--- src/rtl/digitron_scan_driver_if.sv ---
// Control-side bundle for the digitron scan driver: value, DP/blink masks in,
// segment/select pins and status out.
interface digitron_scan_driver_if;
    logic [19:0] number_in;
    logic [5:0]  point_mask;
    logic [5:0]  blink_mask;
    logic [7:0]  seg_n;
    logic [5:0]  sel_n;
    logic        busy;
    logic        ovf;

    modport master (
        output number_in, point_mask, blink_mask,
        input  seg_n, sel_n, busy, ovf
    );

    modport slave (
        input  number_in, point_mask, blink_mask,
        output seg_n, sel_n, busy, ovf
    );
endinterface

--- src/rtl/digitron_scan_driver.sv ---
// Six-digit multiplexed seven-segment scan driver with a sequential double-dabble
// BCD converter. Define DIGITRON_LZB_EN to enable leading-zero blanking.
module digitron_scan_driver #(
    parameter int SCAN_DIV  = 50000,
    parameter int GHOST_CYC = 2,
    parameter int BLINK_DIV = 83
) (
    input  logic                  clk,
    input  logic                  rst,
    digitron_scan_driver_if.slave bus
);

    localparam int SCAN_W = $clog2(SCAN_DIV);
    localparam int FRM_W  = (BLINK_DIV > 1) ? $clog2(BLINK_DIV) : 1;

    localparam logic [SCAN_W-1:0] SCAN_LAST = SCAN_W'(SCAN_DIV - 1);
    localparam logic [SCAN_W-1:0] GHOST_END = SCAN_W'(GHOST_CYC);
    localparam logic [FRM_W-1:0]  FRM_LAST  = FRM_W'(BLINK_DIV - 1);
    localparam logic [19:0]       MAX_VAL   = 20'd999999;

    localparam logic [1:0] ST_IDLE  = 2'd0;
    localparam logic [1:0] ST_LOAD  = 2'd1;
    localparam logic [1:0] ST_SHIFT = 2'd2;
    localparam logic [1:0] ST_DONE  = 2'd3;

    // ------------------------------------------------------------------
    // Scan timing: slot counter, digit index, frame counter, blink phase
    // ------------------------------------------------------------------
    logic [SCAN_W-1:0] scan_cnt_q, scan_cnt_d;
    logic [2:0]        digit_q, digit_d;
    logic [FRM_W-1:0]  frame_cnt_q, frame_cnt_d;
    logic              blink_phase_q, blink_phase_d;
    logic              slot_wrap;
    logic              frame_wrap;

    assign slot_wrap  = (scan_cnt_q == SCAN_LAST);
    assign frame_wrap = slot_wrap && (digit_q == 3'd5);

    always_comb begin
        scan_cnt_d    = scan_cnt_q + 1'b1;
        digit_d       = digit_q;
        frame_cnt_d   = frame_cnt_q;
        blink_phase_d = blink_phase_q;
        if (slot_wrap) begin
            scan_cnt_d = '0;
            digit_d    = (digit_q == 3'd5) ? 3'd0 : digit_q + 3'd1;
        end
        if (frame_wrap) begin
            if (frame_cnt_q == FRM_LAST) begin
                frame_cnt_d   = '0;
                blink_phase_d = ~blink_phase_q;
            end else begin
                frame_cnt_d = frame_cnt_q + 1'b1;
            end
        end
    end

    // ------------------------------------------------------------------
    // Double-dabble conversion FSM
    // ------------------------------------------------------------------
    logic [1:0]  state_q, state_d;
    logic        init_q, init_d;
    logic [4:0]  shift_cnt_q, shift_cnt_d;
    logic [19:0] bin_q, bin_d;
    logic [23:0] bcd_q, bcd_d;
    logic [23:0] disp_bcd_q, disp_bcd_d;
    logic        ovf_q, ovf_d;
    logic [23:0] bcd_adj;

    genvar gi;
    generate
        for (gi = 0; gi < 6; gi++) begin : g_adj
            assign bcd_adj[gi*4 +: 4] = (bcd_q[gi*4 +: 4] >= 4'd5) ?
                                        bcd_q[gi*4 +: 4] + 4'd3 : bcd_q[gi*4 +: 4];
        end
    endgenerate

    always_comb begin
        state_d     = state_q;
        init_d      = init_q;
        shift_cnt_d = shift_cnt_q;
        bin_d       = bin_q;
        bcd_d       = bcd_q;
        disp_bcd_d  = disp_bcd_q;
        ovf_d       = ovf_q;
        case (state_q)
            ST_IDLE: begin
                // init_q forces one conversion right after reset so the display
                // does not wait a whole frame for its first value.
                if (init_q || frame_wrap) begin
                    state_d = ST_LOAD;
                    init_d  = 1'b0;
                end
            end
            ST_LOAD: begin
                bin_d       = (bus.number_in > MAX_VAL) ? MAX_VAL : bus.number_in;
                ovf_d       = (bus.number_in > MAX_VAL);
                bcd_d       = '0;
                shift_cnt_d = '0;
                state_d     = ST_SHIFT;
            end
            ST_SHIFT: begin
                {bcd_d, bin_d} = {bcd_adj[22:0], bin_q, 1'b0};
                shift_cnt_d    = shift_cnt_q + 5'd1;
                if (shift_cnt_q == 5'd19) begin
                    state_d = ST_DONE;
                end
            end
            ST_DONE: begin
                disp_bcd_d = bcd_q;
                state_d    = ST_IDLE;
            end
            default: state_d = ST_IDLE;
        endcase
    end

    // ------------------------------------------------------------------
    // Digit selection, decode and blanking
    // ------------------------------------------------------------------
    logic [3:0] digit_val [6];
    logic [3:0] cur_val;
    logic [6:0] seg_code;
    logic       lzb_blank;
    logic       ghost;
    logic       blink_blank;
    logic [7:0] seg_n_q, seg_n_d;
    logic [5:0] sel_n_q, sel_n_d;

    generate
        for (gi = 0; gi < 6; gi++) begin : g_digit
            assign digit_val[gi] = disp_bcd_q[(5-gi)*4 +: 4];
        end
    endgenerate

`ifdef DIGITRON_LZB_EN
    logic [5:0] lead_zero;

    generate
        for (gi = 0; gi < 6; gi++) begin : g_lzb
            if (gi == 0) begin : g_first
                assign lead_zero[gi] = (digit_val[gi] == 4'd0);
            end else begin : g_rest
                assign lead_zero[gi] = lead_zero[gi-1] && (digit_val[gi] == 4'd0);
            end
        end
    endgenerate

    // The units digit is always drawn so a zero value still shows "0".
    assign lzb_blank = (digit_q != 3'd5) && lead_zero[digit_q];
`else
    assign lzb_blank = 1'b0;
`endif

    assign cur_val     = digit_val[digit_q];
    assign ghost       = (scan_cnt_q < GHOST_END);
    assign blink_blank = bus.blink_mask[digit_q] && blink_phase_q;

    always_comb begin
        case (cur_val)
            4'd0:    seg_code = 7'h40;
            4'd1:    seg_code = 7'h79;
            4'd2:    seg_code = 7'h24;
            4'd3:    seg_code = 7'h30;
            4'd4:    seg_code = 7'h19;
            4'd5:    seg_code = 7'h12;
            4'd6:    seg_code = 7'h02;
            4'd7:    seg_code = 7'h78;
            4'd8:    seg_code = 7'h00;
            4'd9:    seg_code = 7'h10;
            default: seg_code = 7'h7F;
        endcase
    end

    // Ghost cycles keep every select off while the segment bus settles.
    always_comb begin
        seg_n_d = 8'hFF;
        sel_n_d = 6'h3F;
        if (!ghost) begin
            sel_n_d = ~(6'd1 << digit_q);
            if (!blink_blank) begin
                seg_n_d = {~bus.point_mask[digit_q], lzb_blank ? 7'h7F : seg_code};
            end
        end
    end

    // ------------------------------------------------------------------
    // State registers
    // ------------------------------------------------------------------
    always_ff @(posedge clk) begin
        if (rst) begin
            scan_cnt_q    <= '0;
            digit_q       <= '0;
            frame_cnt_q   <= '0;
            blink_phase_q <= 1'b0;
            state_q       <= ST_IDLE;
            init_q        <= 1'b1;
            shift_cnt_q   <= '0;
            bin_q         <= '0;
            bcd_q         <= '0;
            disp_bcd_q    <= '0;
            ovf_q         <= 1'b0;
            seg_n_q       <= 8'hFF;
            sel_n_q       <= 6'h3F;
        end else begin
            scan_cnt_q    <= scan_cnt_d;
            digit_q       <= digit_d;
            frame_cnt_q   <= frame_cnt_d;
            blink_phase_q <= blink_phase_d;
            state_q       <= state_d;
            init_q        <= init_d;
            shift_cnt_q   <= shift_cnt_d;
            bin_q         <= bin_d;
            bcd_q         <= bcd_d;
            disp_bcd_q    <= disp_bcd_d;
            ovf_q         <= ovf_d;
            seg_n_q       <= seg_n_d;
            sel_n_q       <= sel_n_d;
        end
    end

    assign bus.seg_n = seg_n_q;
    assign bus.sel_n = sel_n_q;
    assign bus.busy  = (state_q != ST_IDLE);
    assign bus.ovf   = ovf_q;

endmodule
--- src/flat_wrapper.sv ---
// flat-port wrapper written by rule: the top's interface ports become plain ports
module digitron_scan_driver_flat 
#(
    parameter int SCAN_DIV  = 50000,
    parameter int GHOST_CYC = 2,
    parameter int BLINK_DIV = 83
)
  (clk, rst, bus_number_in, bus_point_mask, bus_blink_mask, bus_seg_n, bus_sel_n, bus_busy, bus_ovf);
  digitron_scan_driver_if bus_i ();
  input  logic clk;
  input  logic rst;
  input wire logic [$bits(bus_i.number_in)-1:0] bus_number_in;
  input wire logic [$bits(bus_i.point_mask)-1:0] bus_point_mask;
  input wire logic [$bits(bus_i.blink_mask)-1:0] bus_blink_mask;
  output wire logic [$bits(bus_i.seg_n)-1:0] bus_seg_n;
  output wire logic [$bits(bus_i.sel_n)-1:0] bus_sel_n;
  output wire logic [$bits(bus_i.busy)-1:0] bus_busy;
  output wire logic [$bits(bus_i.ovf)-1:0] bus_ovf;
  assign bus_i.number_in = bus_number_in;
  assign bus_i.point_mask = bus_point_mask;
  assign bus_i.blink_mask = bus_blink_mask;
  assign bus_seg_n = bus_i.seg_n;
  assign bus_sel_n = bus_i.sel_n;
  assign bus_busy = bus_i.busy;
  assign bus_ovf = bus_i.ovf;
  digitron_scan_driver #(.SCAN_DIV(SCAN_DIV), .GHOST_CYC(GHOST_CYC), .BLINK_DIV(BLINK_DIV)) u_core (.clk(clk), .rst(rst), .bus(bus_i));
endmodule
--- config.mk ---
export PLATFORM = asap7
export DESIGN_NAME = digitron_scan_driver_flat
export DESIGN_NICKNAME = d
export VERILOG_FILES = /design/src/rtl/digitron_scan_driver_if.sv /design/src/rtl/digitron_scan_driver.sv /design/src/flat_wrapper.sv
export SDC_FILE = /design/constraint.sdc
export NUM_CORES = 1
export LEC_CHECK = 0
export ABC_AREA = 1
export BUFFER_PORTS_ARGS = -buffer_cell BUFx3_ASAP7_75t_R
export CAP_MARGIN = 20
export CORE_MARGIN = 2
export CORE_UTILIZATION = 60
export CORNER = TC
export CTS_BUF_LIST = BUFx2_ASAP7_75t_R
export CTS_CLUSTER_SIZE = 25
export DETAILED_ROUTE_END_ITERATION = 12
export PLACE_DENSITY = 0.89
export SYNTH_ARGS = -nofsm -noshare
export SYNTH_HDL_FRONTEND = slang
export SYNTH_SLANG_ARGS = --single-unit
--- constraint.sdc ---
# times in ps, capacitances in fF
create_clock -name clk -period 580 [get_ports clk]
set_input_delay 29 -clock clk [delete_from_list [all_inputs] [get_ports clk]]
set_output_delay 29 -clock clk [all_outputs]
set_load 5 [all_outputs]
Word level (Yosys, flattened, before mapping)
Memories as Yosys holds them, arrays and structs flattened. A register that Yosys moved wholly into a read port is not among the register bits.
Index checks and enable logic that the tools add are counted.
- bits in registers: 118
- memory bits (read-only): 112
- output and inout port bits: 16
- word-level logic and storage cells: 82
- memories: 1
- $add $sub $neg: 10
- magnitude comparators: 10
- eq/ne operators: 9
- shift-type cells: 1
- multiplexer cells: 22
- bitwise operators: 4
- reductions and logical operators: 12
- memories (memory ; words ; width ; read ports ; clocked after Yosys merged registers in ; wr ports ; line ; text):
    (no name shown) ; 16 ; 7 ; 1 ; 1 ; 0 ; digitron_scan_driver.sv:159 ; case (cur_val)
- operators by type and width (cell ; number):
    $pmux W24 S2 ; 1
    $pmux W20 S2 ; 1
    $mux W4 ; 7
    $ge A4 B3 Y1 const B ; 6
    $add A4 B2 Y4 const B ; 5
    $gt A20 B20 Y1 const B ; 1
    $mux W20 ; 1
    $add A16 B1 Y16 const B ; 1
    $eq A16 B16 Y1 const B ; 1
    $lt A16 B2 Y1 const B ; 1
    $bmux W4 S3 ; 1
    $pmux W5 S2 ; 1
    $pmux W2 S4 ; 1
    $add A7 B1 Y7 const B ; 1
    $eq A7 B7 Y1 const B ; 1
    $mux W7 ; 1
    $bmux W1 S3 ; 2
    $mux W3 ; 2
    $not A6 Y6 ; 1
    $reduce_and A2 Y1 ; 3
    $shl A1 B3 Y6 const A ; 1
    $add A5 B1 Y5 const B ; 1
    $eq A5 B5 Y1 const B ; 1
    $eq A2 B2 Y1 const B ; 2
    other kinds (17) ; 24

Depth between registers and ports, before layout
Gate-level depths: netlist of the first run.
- depth in word-level cells: 5
- gate-level depth with buffers: 11
- depth with buffers taken out: 10

Worst setup path before layout of the first run
No wires, ideal clock.
- path type: reg-to-reg
- from: register u_core.scan_cnt_q[10]
- to: register u_core.frame_cnt_q[0]
- setup time: 20.1 ps
- arrival time: 247.3 ps
- required time: 559.9 ps
- setup slack: 312.6 ps
- cell stages (with the launch flop): 9
- path buffers: 0
- period minus slack after synthesis: 267.4 ps
- cell sequence: DFFHQNx1 > AND2x2 > NAND3x1 > NOR2x1 > NAND2x2 > INVx1 > NAND2x1 > XNOR2x2 > NOR2x1
- longest elaborated chain between the ends: 2
- RTL lines (what ; line ; text):
    start: declaration ; digitron_scan_driver.sv:29 ; logic [SCAN_W-1:0] scan_cnt_q, scan_cnt_d;
    start signal: assignment ; digitron_scan_driver.sv:205 ; scan_cnt_q <= scan_cnt_d;
    $eq A16 B16 Y1 ; digitron_scan_driver.sv:36 ; assign slot_wrap = (scan_cnt_q == SCAN_LAST);
    $logic_and A1 B1 Y1 ; digitron_scan_driver.sv:37 ; assign frame_wrap = slot_wrap && (digit_q == 3'd5);
    end signal: assignment ; digitron_scan_driver.sv:207 ; frame_cnt_q <= frame_cnt_d;
    end: declaration ; digitron_scan_driver.sv:31 ; logic [FRM_W-1:0] frame_cnt_q, frame_cnt_d;
Every way passes these cells.
A chain may end at the register's enable or synchronous reset.

Final worst setup path of the first run
- from: register u_core.state_q[0]
- to: register u_core.bin_q[18]
- longest elaborated chain between the ends: 2
- RTL lines (what ; line ; text):
    start: declaration ; digitron_scan_driver.sv:61 ; logic [1:0] state_q, state_d;
    start signal: assignment ; digitron_scan_driver.sv:209 ; state_q <= state_d;
    $eq A2 B2 Y1 or $eq A2 B1 Y1 (tied branches) ; digitron_scan_driver.sv:86 ; case (state_q)
    $pmux W20 S2 or $reduce_bool A2 Y1 (tied branches) ; n/a ;
    end signal: assignment ; digitron_scan_driver.sv:212 ; bin_q <= bin_d;
    end: declaration ; digitron_scan_driver.sv:64 ; logic [19:0] bin_q, bin_d;
Several ways; a longest one is shown, not always the timed one.

==> results of run 1 <==
per-layer routing:
| layer | track usage, % | routed length, um | up-vias | share of wire (%) |
|---|---|---|---|---|
| M7 | 0 | 0 | - | 0 |
| M6 | 0 | 0 | 0 | 0 |
| M5 | 1.55 | 23 | 0 | 1.4 |
| M4 | 2.91 | 151 | 29 | 9.3 |
| M3 | 13.6 | 768 | 314 | 47 |
| M2 | 17.2 | 677 | 3459 | 42 |
| M1 | - | - | 2759 | - |
synthesized netlist by cell type (2+ instances only):
master | instances | area [um^2]
AND4x1 | 3 | 0.306
BUFx3 | 6 | 0.525
NAND2x1 | 93 | 8.14
AO32x1 | 11 | 1.28
OAI21x1 | 36 | 4.20
NOR2x1 | 78 | 6.82
AO21x1 | 40 | 3.50
AO221x1 | 7 | 1.02
BUFx2 | 25 | 1.82
NOR2x2 | 5 | 0.729
NOR3x1 | 2 | 0.321
NAND2x2 | 5 | 0.729
OA211x2 | 28 | 3.27
OAI22x1 | 5 | 0.729
OR2x2 | 3 | 0.262
BUFx12f | 3 | 0.787
AND2x2 | 34 | 2.97
AND3x1 | 24 | 2.10
OA21x2 | 28 | 2.86
DFFHQNx1 | 118 | 34.4
INVx1 | 130 | 5.69
XOR2x2 | 6 | 0.962
OR4x1 | 4 | 0.408
AO22x1 | 7 | 0.919
OR3x1 | 18 | 1.57
NAND3x1 | 10 | 1.60
INVx2 | 6 | 0.350
AOI21x1 | 44 | 5.13
AOI22x1 | 5 | 0.729
kinds of logic after synthesis:
| logic type | Yosys count | share of synthesized area [%] |
|---|---|---|
| buffers and inverters | 173 | 10.0 |
| AND/OR/NAND/NOR | 279 | 27.2 |
| XOR/XNOR | 7 | 1.18 |
| flip-flops | 118 | 36.1 |
| AO/OA/AOI/OAI | 215 | 25.5 |
registers in the layout (all words and copies together) (netlist names):
register and count:
u_core.bcd_q 24, u_core.digit_val 24, u_core.bin_q 20, u_core.scan_cnt_q 16, u_core.bus.seg_n 8, u_core.frame_cnt_q 7
u_core.bus.sel_n 6, u_core.shift_cnt_q 5, u_core.digit_q 3, u_core.state_q 2, u_core.blink_phase_q 1, u_core.bus.ovf 1
u_core.init_q 1
report_power, final:
part           switching [W]  internal, W  leakage (nW)
sequential         0.0000107     0.000264          25.9
combinational      0.0000647    0.0000469          70.0
clock              0.0000974    0.0000423          2.45
total               0.000173     0.000353          98.4
layout by cell type (no fill, tap or decap), types with 18 or more instances in the layout:
cell      netlist  final
BUFx3           6     55
AO21x1         40     40
OA211x2        28     28
BUFx2          25     69
OAI21x1        36     36
NAND2x1        93     93
OR3x1          18     18
OA21x2         28     28
AND2x2         34     34
INVx1         130    129
DFFHQNx1      118    118
AND3x1         24     24
AOI21x1        44     44
NOR2x1         78     78
per-stage QoR:
stage / power (W) / worst slack, ps / std cells
after floorplan: 0.000375 / 313 / 792
after global placement: 0.000388 / 194 / 903
after detailed placement: 0.000389 / 188 / 903
after CTS: 0.000526 / 173 / 984
after global routing: 0.000542 / 149 / 985
final: 0.000526 / 165 / 985
path summary, 6_finish.rpt:
kind | from | end | slack (ps) | cells after the start
hold / removal | bus_blink_mask[4] | u_core.bus.seg_n[0]$_SDFF_PP1_ | 5 | 7
setup / recovery | u_core.state_q[0]$_SDFFE_PP0P_ | u_core.bin_q[18]$_SDFFE_PP0P_ | 165 | 8
setup reg to reg | u_core.state_q[0]$_SDFFE_PP0P_ | u_core.bin_q[18]$_SDFFE_PP0P_ | 165 | 8
hold reg to reg | u_core.bin_q[19]$_SDFFE_PP0P_ | u_core.bcd_q[0]$_SDFFE_PP0P_ | 66 | 2
cell type report:
class | count | area [um^2] | area share [%]
multi-input combinational | 501 | 51.5 | 48.7
clock inverter | 13 | 1.04 | 0.980
timing repair buffer | 105 | 8.46 | 8.01
clock buffer | 19 | 1.39 | 1.31
tap | 92 | 2.68 | 2.54
inverter | 137 | 6.17 | 5.84
sequential | 118 | 34.4 | 32.6
critical path, cell delays in order (launching register included):
cell and delay [ps]:
DFFHQNx1 81, INVx1 54, NOR2x1 29, BUFx3 52, NOR2x1 40, BUFx3 56, AO22x1 43, AO22x1 26
BUFx2 20
==> flow_summary.json, run 1 <==
{
  "min_period_ps": 415,
  "wl_per_cell_um": 1.65,
  "synth_cells": 792,
  "grt.overflow.total": 0,
  "cp_data_required_time_ps": 663,
  "power_density_nw_per_um2": 4980,
  "drc": 0,
  "status": "finished clean",
  "first_pass_iters": 4,
  "fill_cells": 741,
  "drt_iter0_drc": 217,
  "numPortBuffers": 49,
  "critPathArrivalTime_ps": 497,
  "syn_nets": 826,
  "cts_tree": "done",
  "ys_async_sr_fraction_pct": 0,
  "whs_ps": 5.20,
  "die_x_um": 16.6,
  "drv_cap": 0,
  "finalCritPeriodShare_pct": 71.5,
  "startpoint_type": "register",
  "ant_nets": 0,
  "vias": 6561,
  "synth_ff_type": "DFFHQNx1",
  "rows": 46,
  "dpl.hpwl_um": 1130,
  "cts_made_buffers": 17,
  "drive_gt1_share_pct": 28.8,
  "skew_ps": 9.89,
  "final_hold_viol_count": 0,
  "finalSetupViolCount": 0,
  "path_max_fanout": 29,
  "cts.sinks": 118,
  "initial_core_util_pct": 61.3,
  "ctsHoldBuffers": 49,
  "hold_class": "primary input to register",
  "yosysWarnings": 2,
  "crit_path_end_kind": "register",
  "grt_pass1_vias": 6009,
  "path_clk_slew_ps": 36,
  "die_area_um2": 276,
  "slew_violations": 0,
  "die_h_um": 16.6,
  "vdd_drop_max_uv": 1330,
  "grt_pass1_wl_um": 2720,
  "finalSetupTns_ps": 0,
  "root_buffer": "BUFx2",
  "core-area_um2": 156,
  "ys_ff_latch": 118,
  "routabilityCongestion": 0.541,
  "grt_max_degree": 49,
  "rsz0062_at_grt": "no",
  "nets": 914,
  "clk_latency_ps": 84,
  "track_usage_pct": 7.23,
  "vias_per_cell": 6.66,
  "antenna_cells": 0,
  "max_freq_ghz": 2.41,
  "yosysSeqAreaShare_pct": 36.1,
  "leakage_nw": 98.4,
  "wl_um": 1620,
  "cts_max_path_buffers": 2,
  "cts_setup_buffers": 0,
  "avgSynthCellArea_um2": 0.120,
  "area_growth_pct": 10.7,
  "place_area_um2": 99.5,
  "slew-limit-headroom_pct": 31.9,
  "synth_cell_types": 37,
  "io_pins": 50,
  "worst_pin_slew_ps": 218,
  "htree_levels": 4,
  "synth_area_um2": 95.4,
  "path_class": "register to register",
  "finalInstanceArea_um2": 106,
  "cts.repair.resized": 0,
  "final_core_util_pct": 67.9
}
Power figures use the tool's default switching activity.
==> run 2: changes to the inputs <==
--- a/config.mk
+++ b/config.mk
@@ -9,12 +9,12 @@
 export BUFFER_PORTS_ARGS = -buffer_cell BUFx3_ASAP7_75t_R
 export CAP_MARGIN = 20
 export CORE_MARGIN = 2
-export CORE_UTILIZATION = 60
+export CORE_UTILIZATION = 56
 export CORNER = TC
 export CTS_BUF_LIST = BUFx2_ASAP7_75t_R
 export CTS_CLUSTER_SIZE = 25
 export DETAILED_ROUTE_END_ITERATION = 12
-export PLACE_DENSITY = 0.89
+export PLACE_DENSITY = 0.88
 export SYNTH_ARGS = -nofsm -noshare
 export SYNTH_HDL_FRONTEND = slang
 export SYNTH_SLANG_ARGS = --single-unit
==> constraint.sdc (replaced) <==
# times in ps, capacitances in fF
create_clock -name clk -period 380 [get_ports clk]
set_input_delay 19 -clock clk [delete_from_list [all_inputs] [get_ports clk]]
set_output_delay 19 -clock clk [all_outputs]
set_load 5 [all_outputs]
==> flow_summary.json, run 2 (synthesized netlist as in run 1, its figures left out) <==
{
  "cts_setup_buffers": 0,
  "min_period_ps": 334,
  "path_max_fanout": 13,
  "grt.overflow.total": 0,
  "area_growth_pct": 11.7,
  "rows": 47,
  "hold_class": "primary input to register",
  "skew_ps": 7.49,
  "crit_buf_inv": 4,
  "fill_cells": 794,
  "finalSetupViolCount": 0,
  "critPathArrivalTime_ps": 404,
  "leakage_nw": 99.8,
  "final_hold_viol_count": 0,
  "cts_made_buffers": 17,
  "die_x_um": 17.1,
  "antenna_cells": 0,
  "worst_r2r_startpoint": "u_core.state_q[0]$_SDFFE_PP0P_",
  "critPathTopFamily": "buffers and inverters",
  "whs_path_depth": 6,
  "max_freq_ghz": 3.00,
  "vdd_drop_max_uv": 2190,
  "first_pass_iters": 4,
  "drv_cap": 0,
  "path_class": "register to register",
  "final_core_util_pct": 64.8,
  "layout_common_cells": "129 x INVx1, 118 x DFFHQNx1, 93 x NAND2x1",
  "power_density_nw_per_um2": 7380,
  "initial_core_util_pct": 58.0,
  "rsz0062_at_grt": "no",
  "hold-path-endpoint": "u_core.bin_q[11]$_SDFFE_PP0P_",
  "finalSetupTns_ps": 0,
  "drive_gt1_share_pct": 29.8,
  "rr_worst_depth": 8,
  "cpPeakStageDelay_ps": 78,
  "drc": 0,
  "cts.repair.resized": 0,
  "cp_data_required_time_ps": 450,
  "die_area_um2": 291,
  "clk_latency_ps": 82,
  "path_clk_slew_ps": 34,
  "crit_slowest_cell": "DFFHQNx1",
  "grt_max_degree": 49,
  "dpl.hpwl_um": 1150,
  "cpMostUsedCell": "NOR2x1",
  "slew_violations": 0,
  "finalCritPeriodShare_pct": 87.8,
  "ctsHoldBuffers": 53,
  "core-area_um2": 164,
  "nets": 929,
  "wl_um": 1640,
  "path_cells": "INVx1 -> NOR2x1 -> NOR2x1 -> BUFx3 -> INVx2 -> OAI22x1 -> AO22x1 -> BUFx2",
  "routabilityCongestion": 0.552,
  "reg2reg_to": "u_core.bin_q[19]$_SDFFE_PP0P_",
  "cts_tree": "done",
  "io_pins": 50,
  "grt_pass1_wl_um": 2790,
  "numPortBuffers": 49,
  "slew-limit-headroom_pct": 56.6,
  "track_usage_pct": 7.18,
  "fin_cells": 1000,
  "cp-startpoint": "u_core.state_q[0]$_SDFFE_PP0P_",
  "cts.sinks": 118,
  "ant_nets": 0,
  "crit_path_end_kind": "register",
  "min_from": "bus_number_in[11]",
  "status": "finished clean",
  "vias": 6611,
  "die_h_um": 17.1,
  "grt_pass1_vias": 6214,
  "root_buffer": "BUFx2",
  "worst_pin_slew_ps": 139,
  "layout.cells.most_common": "INVx1",
  "drt_iter0_drc": 160,
  "wl_per_cell_um": 1.64,
  "vias_per_cell": 6.61,
  "htree_levels": 4,
  "rrSetupSlack_ps": 46,
  "startpoint_type": "register",
  "dp_cells": 911,
  "cts_max_path_buffers": 2
}
run 2: power by group:
group / switching (W) / internal (W)
Combinational: 0.000102 / 0.0000748
Clock: 0.000135 / 0.0000574
Sequential: 0.0000141 / 0.000403
run 2: worst max path at each step:
stage                                                    end  slack (ps)  cells after the start
after floorplan           u_core.frame_cnt_q[0]$_SDFFE_PP0P_         113                      8
after global placement         u_core.bin_q[14]$_SDFFE_PP0P_          62                      7
after detailed placement      u_core.bus.seg_n[5]$_SDFF_PP1_          58                      8
after CTS                      u_core.bin_q[19]$_SDFFE_PP0P_          52                      8
after global routing           u_core.bin_q[19]$_SDFFE_PP0P_          30                      8
final                          u_core.bin_q[19]$_SDFFE_PP0P_          46                      8
run 2: tightest hold or removal path, stage by stage:
cell	delay (ps)
BUFx2	15
BUFx3	17
BUFx2	17
INVx1	7
AO221x1	23
NOR2x1	11
run 2: area by class of cell:
| cell class | count | area (um^2) | share of cell area (%) |
|---|---|---|---|
| tap | 94 | 2.74 | 2.57 |
| clock inverter | 12 | 0.816 | 0.766 |
| timing repair buffer | 120 | 9.70 | 9.09 |
| clock buffer | 18 | 1.31 | 1.23 |
| sequential | 118 | 34.4 | 32.3 |
| multi-input combinational | 501 | 51.5 | 48.3 |
| inverter | 137 | 6.17 | 5.79 |
run 2: per-stage QoR:
| step | setup WS [ps] | total power [W] | area [um^2] | hold WS, ps |
|---|---|---|---|---|
| 2_1_floorplan | 113 | 0.000572 | 95.4 | 28.1 |
| 3_3_place_gp | 62.1 | 0.000596 | 100 | 44.6 |
| 3_5_place_dp | 58.0 | 0.000598 | 100 | 45.2 |
| 4_1_cts | 52.5 | 0.000787 | 106 | 0.137 |
| 5_1_grt | 29.9 | 0.000813 | 107 | 0.113 |
| 6_report | 46.3 | 0.000787 | 107 | 8.33 |
run 2: per-layer routing:
metal | global-route usage, % | vias to the layer above | routed length (um)
M7 | 0 | - | 0
M6 | 0 | 0 | 0
M5 | 2.17 | 0 | 35
M4 | 2.51 | 39 | 164
M3 | 13.7 | 332 | 770
M2 | 16.6 | 3453 | 667
M1 | - | 2787 | -
==> run 3: changes to the inputs <==
--- a/config.mk
+++ b/config.mk
@@ -14,7 +14,7 @@
 export CTS_BUF_LIST = BUFx2_ASAP7_75t_R
 export CTS_CLUSTER_SIZE = 25
 export DETAILED_ROUTE_END_ITERATION = 12
-export PLACE_DENSITY = 0.88
+export PLACE_DENSITY = 0.87
 export SYNTH_ARGS = -nofsm -noshare
 export SYNTH_HDL_FRONTEND = slang
 export SYNTH_SLANG_ARGS = --single-unit
==> flow_summary.json, run 3 (synthesized netlist as in run 1, its figures left out) <==
{
  "status": "finished clean",
  "first_pass_iters": 4,
  "drc": 0,
  "finalSetupViolCount": 0,
  "clk_latency_ps": 81,
  "finalCritPeriodShare_pct": 87.6,
  "crit_cells": 11,
  "drt_iter0_drc": 209,
  "area_growth_pct": 11.6,
  "critPathArrivalTime_ps": 397,
  "power_density_nw_per_um2": 7440,
  "path_class": "register to register",
  "wl_um": 1650,
  "wl_m2_um": 697,
  "cts_setup_buffers": 0,
  "root_buffer": "BUFx2",
  "path_clk_slew_ps": 33,
  "crit_buf_inv": 3,
  "numPortBuffers": 49,
  "antenna_cells": 0,
  "critPathTopFamily": "simple AND/OR/NAND/NOR gates",
  "track_usage_pct": 7.14,
  "vias_per_cell": 6.69,
  "htree_levels": 4,
  "die_h_um": 17.1,
  "routabilityCongestion": 0.563,
  "wl_per_cell_um": 1.66,
  "drive_gt1_share_pct": 29.6,
  "die_area_um2": 291,
  "finalSetupTns_ps": 0,
  "grt.overflow.total": 0,
  "vdd_drop_max_uv": 2690,
  "cp_data_required_time_ps": 445,
  "startpoint_type": "register",
  "leakage_nw": 99.8,
  "slew-limit-headroom_pct": 53.4,
  "cpPeakStageDelay_ps": 68,
  "layout_common_cells": "129 x INVx1, 118 x DFFHQNx1, 93 x NAND2x1",
  "io_pins": 50,
  "slew_violations": 0,
  "fin_cells": 997,
  "skew_ps": 6.65,
  "grt_pass1_wl_um": 2760,
  "whs_ps": 7.82,
  "wl_m3_um": 766,
  "min_period_ps": 333,
  "rsz0062_at_grt": "no",
  "fill_cells": 797,
  "cts_tree": "done",
  "dpl.hpwl_um": 1150,
  "m4_length_um": 160,
  "final_hold_viol_count": 0,
  "nets": 925,
  "ant_nets": 0,
  "grt_pass1_vias": 6093,
  "path_max_fanout": 25,
  "grt_max_degree": 49,
  "cts_made_buffers": 17,
  "path_cells": "BUFx6f -> INVx6 -> NAND2x2 -> NOR2x2 -> NAND2x1 -> NAND2x1 -> BUFx2 -> OAI21x1 -> NAND2x2 -> NOR2x2 -> NAND3x1",
  "dp_cells": 912,
  "layout.cells.most_common": "INVx1",
  "initial_core_util_pct": 58.0,
  "die_x_um": 17.1,
  "cts_max_path_buffers": 2,
  "rr_worst_depth": 11,
  "cts.sinks": 118,
  "core-area_um2": 164,
  "worst_pin_slew_ps": 149,
  "crit_path_end_kind": "register",
  "vias": 6673,
  "drv_cap": 0,
  "max_freq_ghz": 3.01,
  "crit_slowest_cell": "DFFHQNx1",
  "rows": 47,
  "hold_class": "primary input to register",
  "whs_path_depth": 5
}
run 3: final timing paths:
| kind | from | endpoint | slack, ps |
|---|---|---|---|
| max | u_core.digit_q[0]$_SDFFE_PP0P_ | u_core.bus.seg_n[3]$_SDFF_PP1_ | 47 |
| min | bus_number_in[15] | u_core.bin_q[15]$_SDFFE_PP0P_ | 8 |
| max reg2reg | u_core.digit_q[0]$_SDFFE_PP0P_ | u_core.bus.seg_n[3]$_SDFF_PP1_ | 47 |
| min reg2reg | u_core.digit_q[0]$_SDFFE_PP0P_ | u_core.digit_q[0]$_SDFFE_PP0P_ | 59 |
run 3: layout make-up:
class / count / area (um^2) / share of cell area (%)
multi-input combinational: 501 / 51.5 / 48.3
inverter: 137 / 6.17 / 5.79
clock buffer: 19 / 1.39 / 1.30
timing repair buffer: 116 / 9.48 / 8.90
clock inverter: 12 / 0.802 / 0.753
tap: 94 / 2.74 / 2.57
sequential: 118 / 34.4 / 32.3
run 3: repair_timing:
action,CTS,global route
hold buffers,51,3
gates resized for setup,0,0
endpoints found under the hold margin,29,4
run 3: where the power goes:
group          switching [W]  internal [W]  total (W)
combinational       0.000103     0.0000748   0.000177
sequential         0.0000141      0.000403   0.000417
clock               0.000137     0.0000598   0.000197
run 3: metal layers:
metal | up-vias | track usage (%) | share of wire (%)
M1 | 2780 | - | -
M2 | 3536 | 17.0 | 42
M3 | 325 | 13.6 | 46
M4 | 32 | 2.35 | 9.7
M5 | 0 | 1.71 | 1.7
M6 | 0 | 0 | 0
M7 | - | 0 | 0
run 3: metrics by stage:
step	util [%]	power, W	area (um^2)	worst slack, ps
after CTS	64.6	0.000792	106	50.0
after global placement	61.0	0.000597	100	70.3
after detailed placement	61.0	0.000599	100	65.1
final	64.7	0.000791	106	47.3
after floorplan	-	0.000572	95.4	113
after global routing	64.7	0.000815	106	34.4
run 3: worst register-to-register path: stages (launching register included):
cell and delay (ps):
DFFHQNx1 68, BUFx6f 40, INVx6 31, NAND2x2 20, NOR2x2 25, NAND2x1 16
NAND2x1 12, BUFx2 20, OAI21x1 14, NAND2x2 21, NOR2x2 28, NAND3x1 23
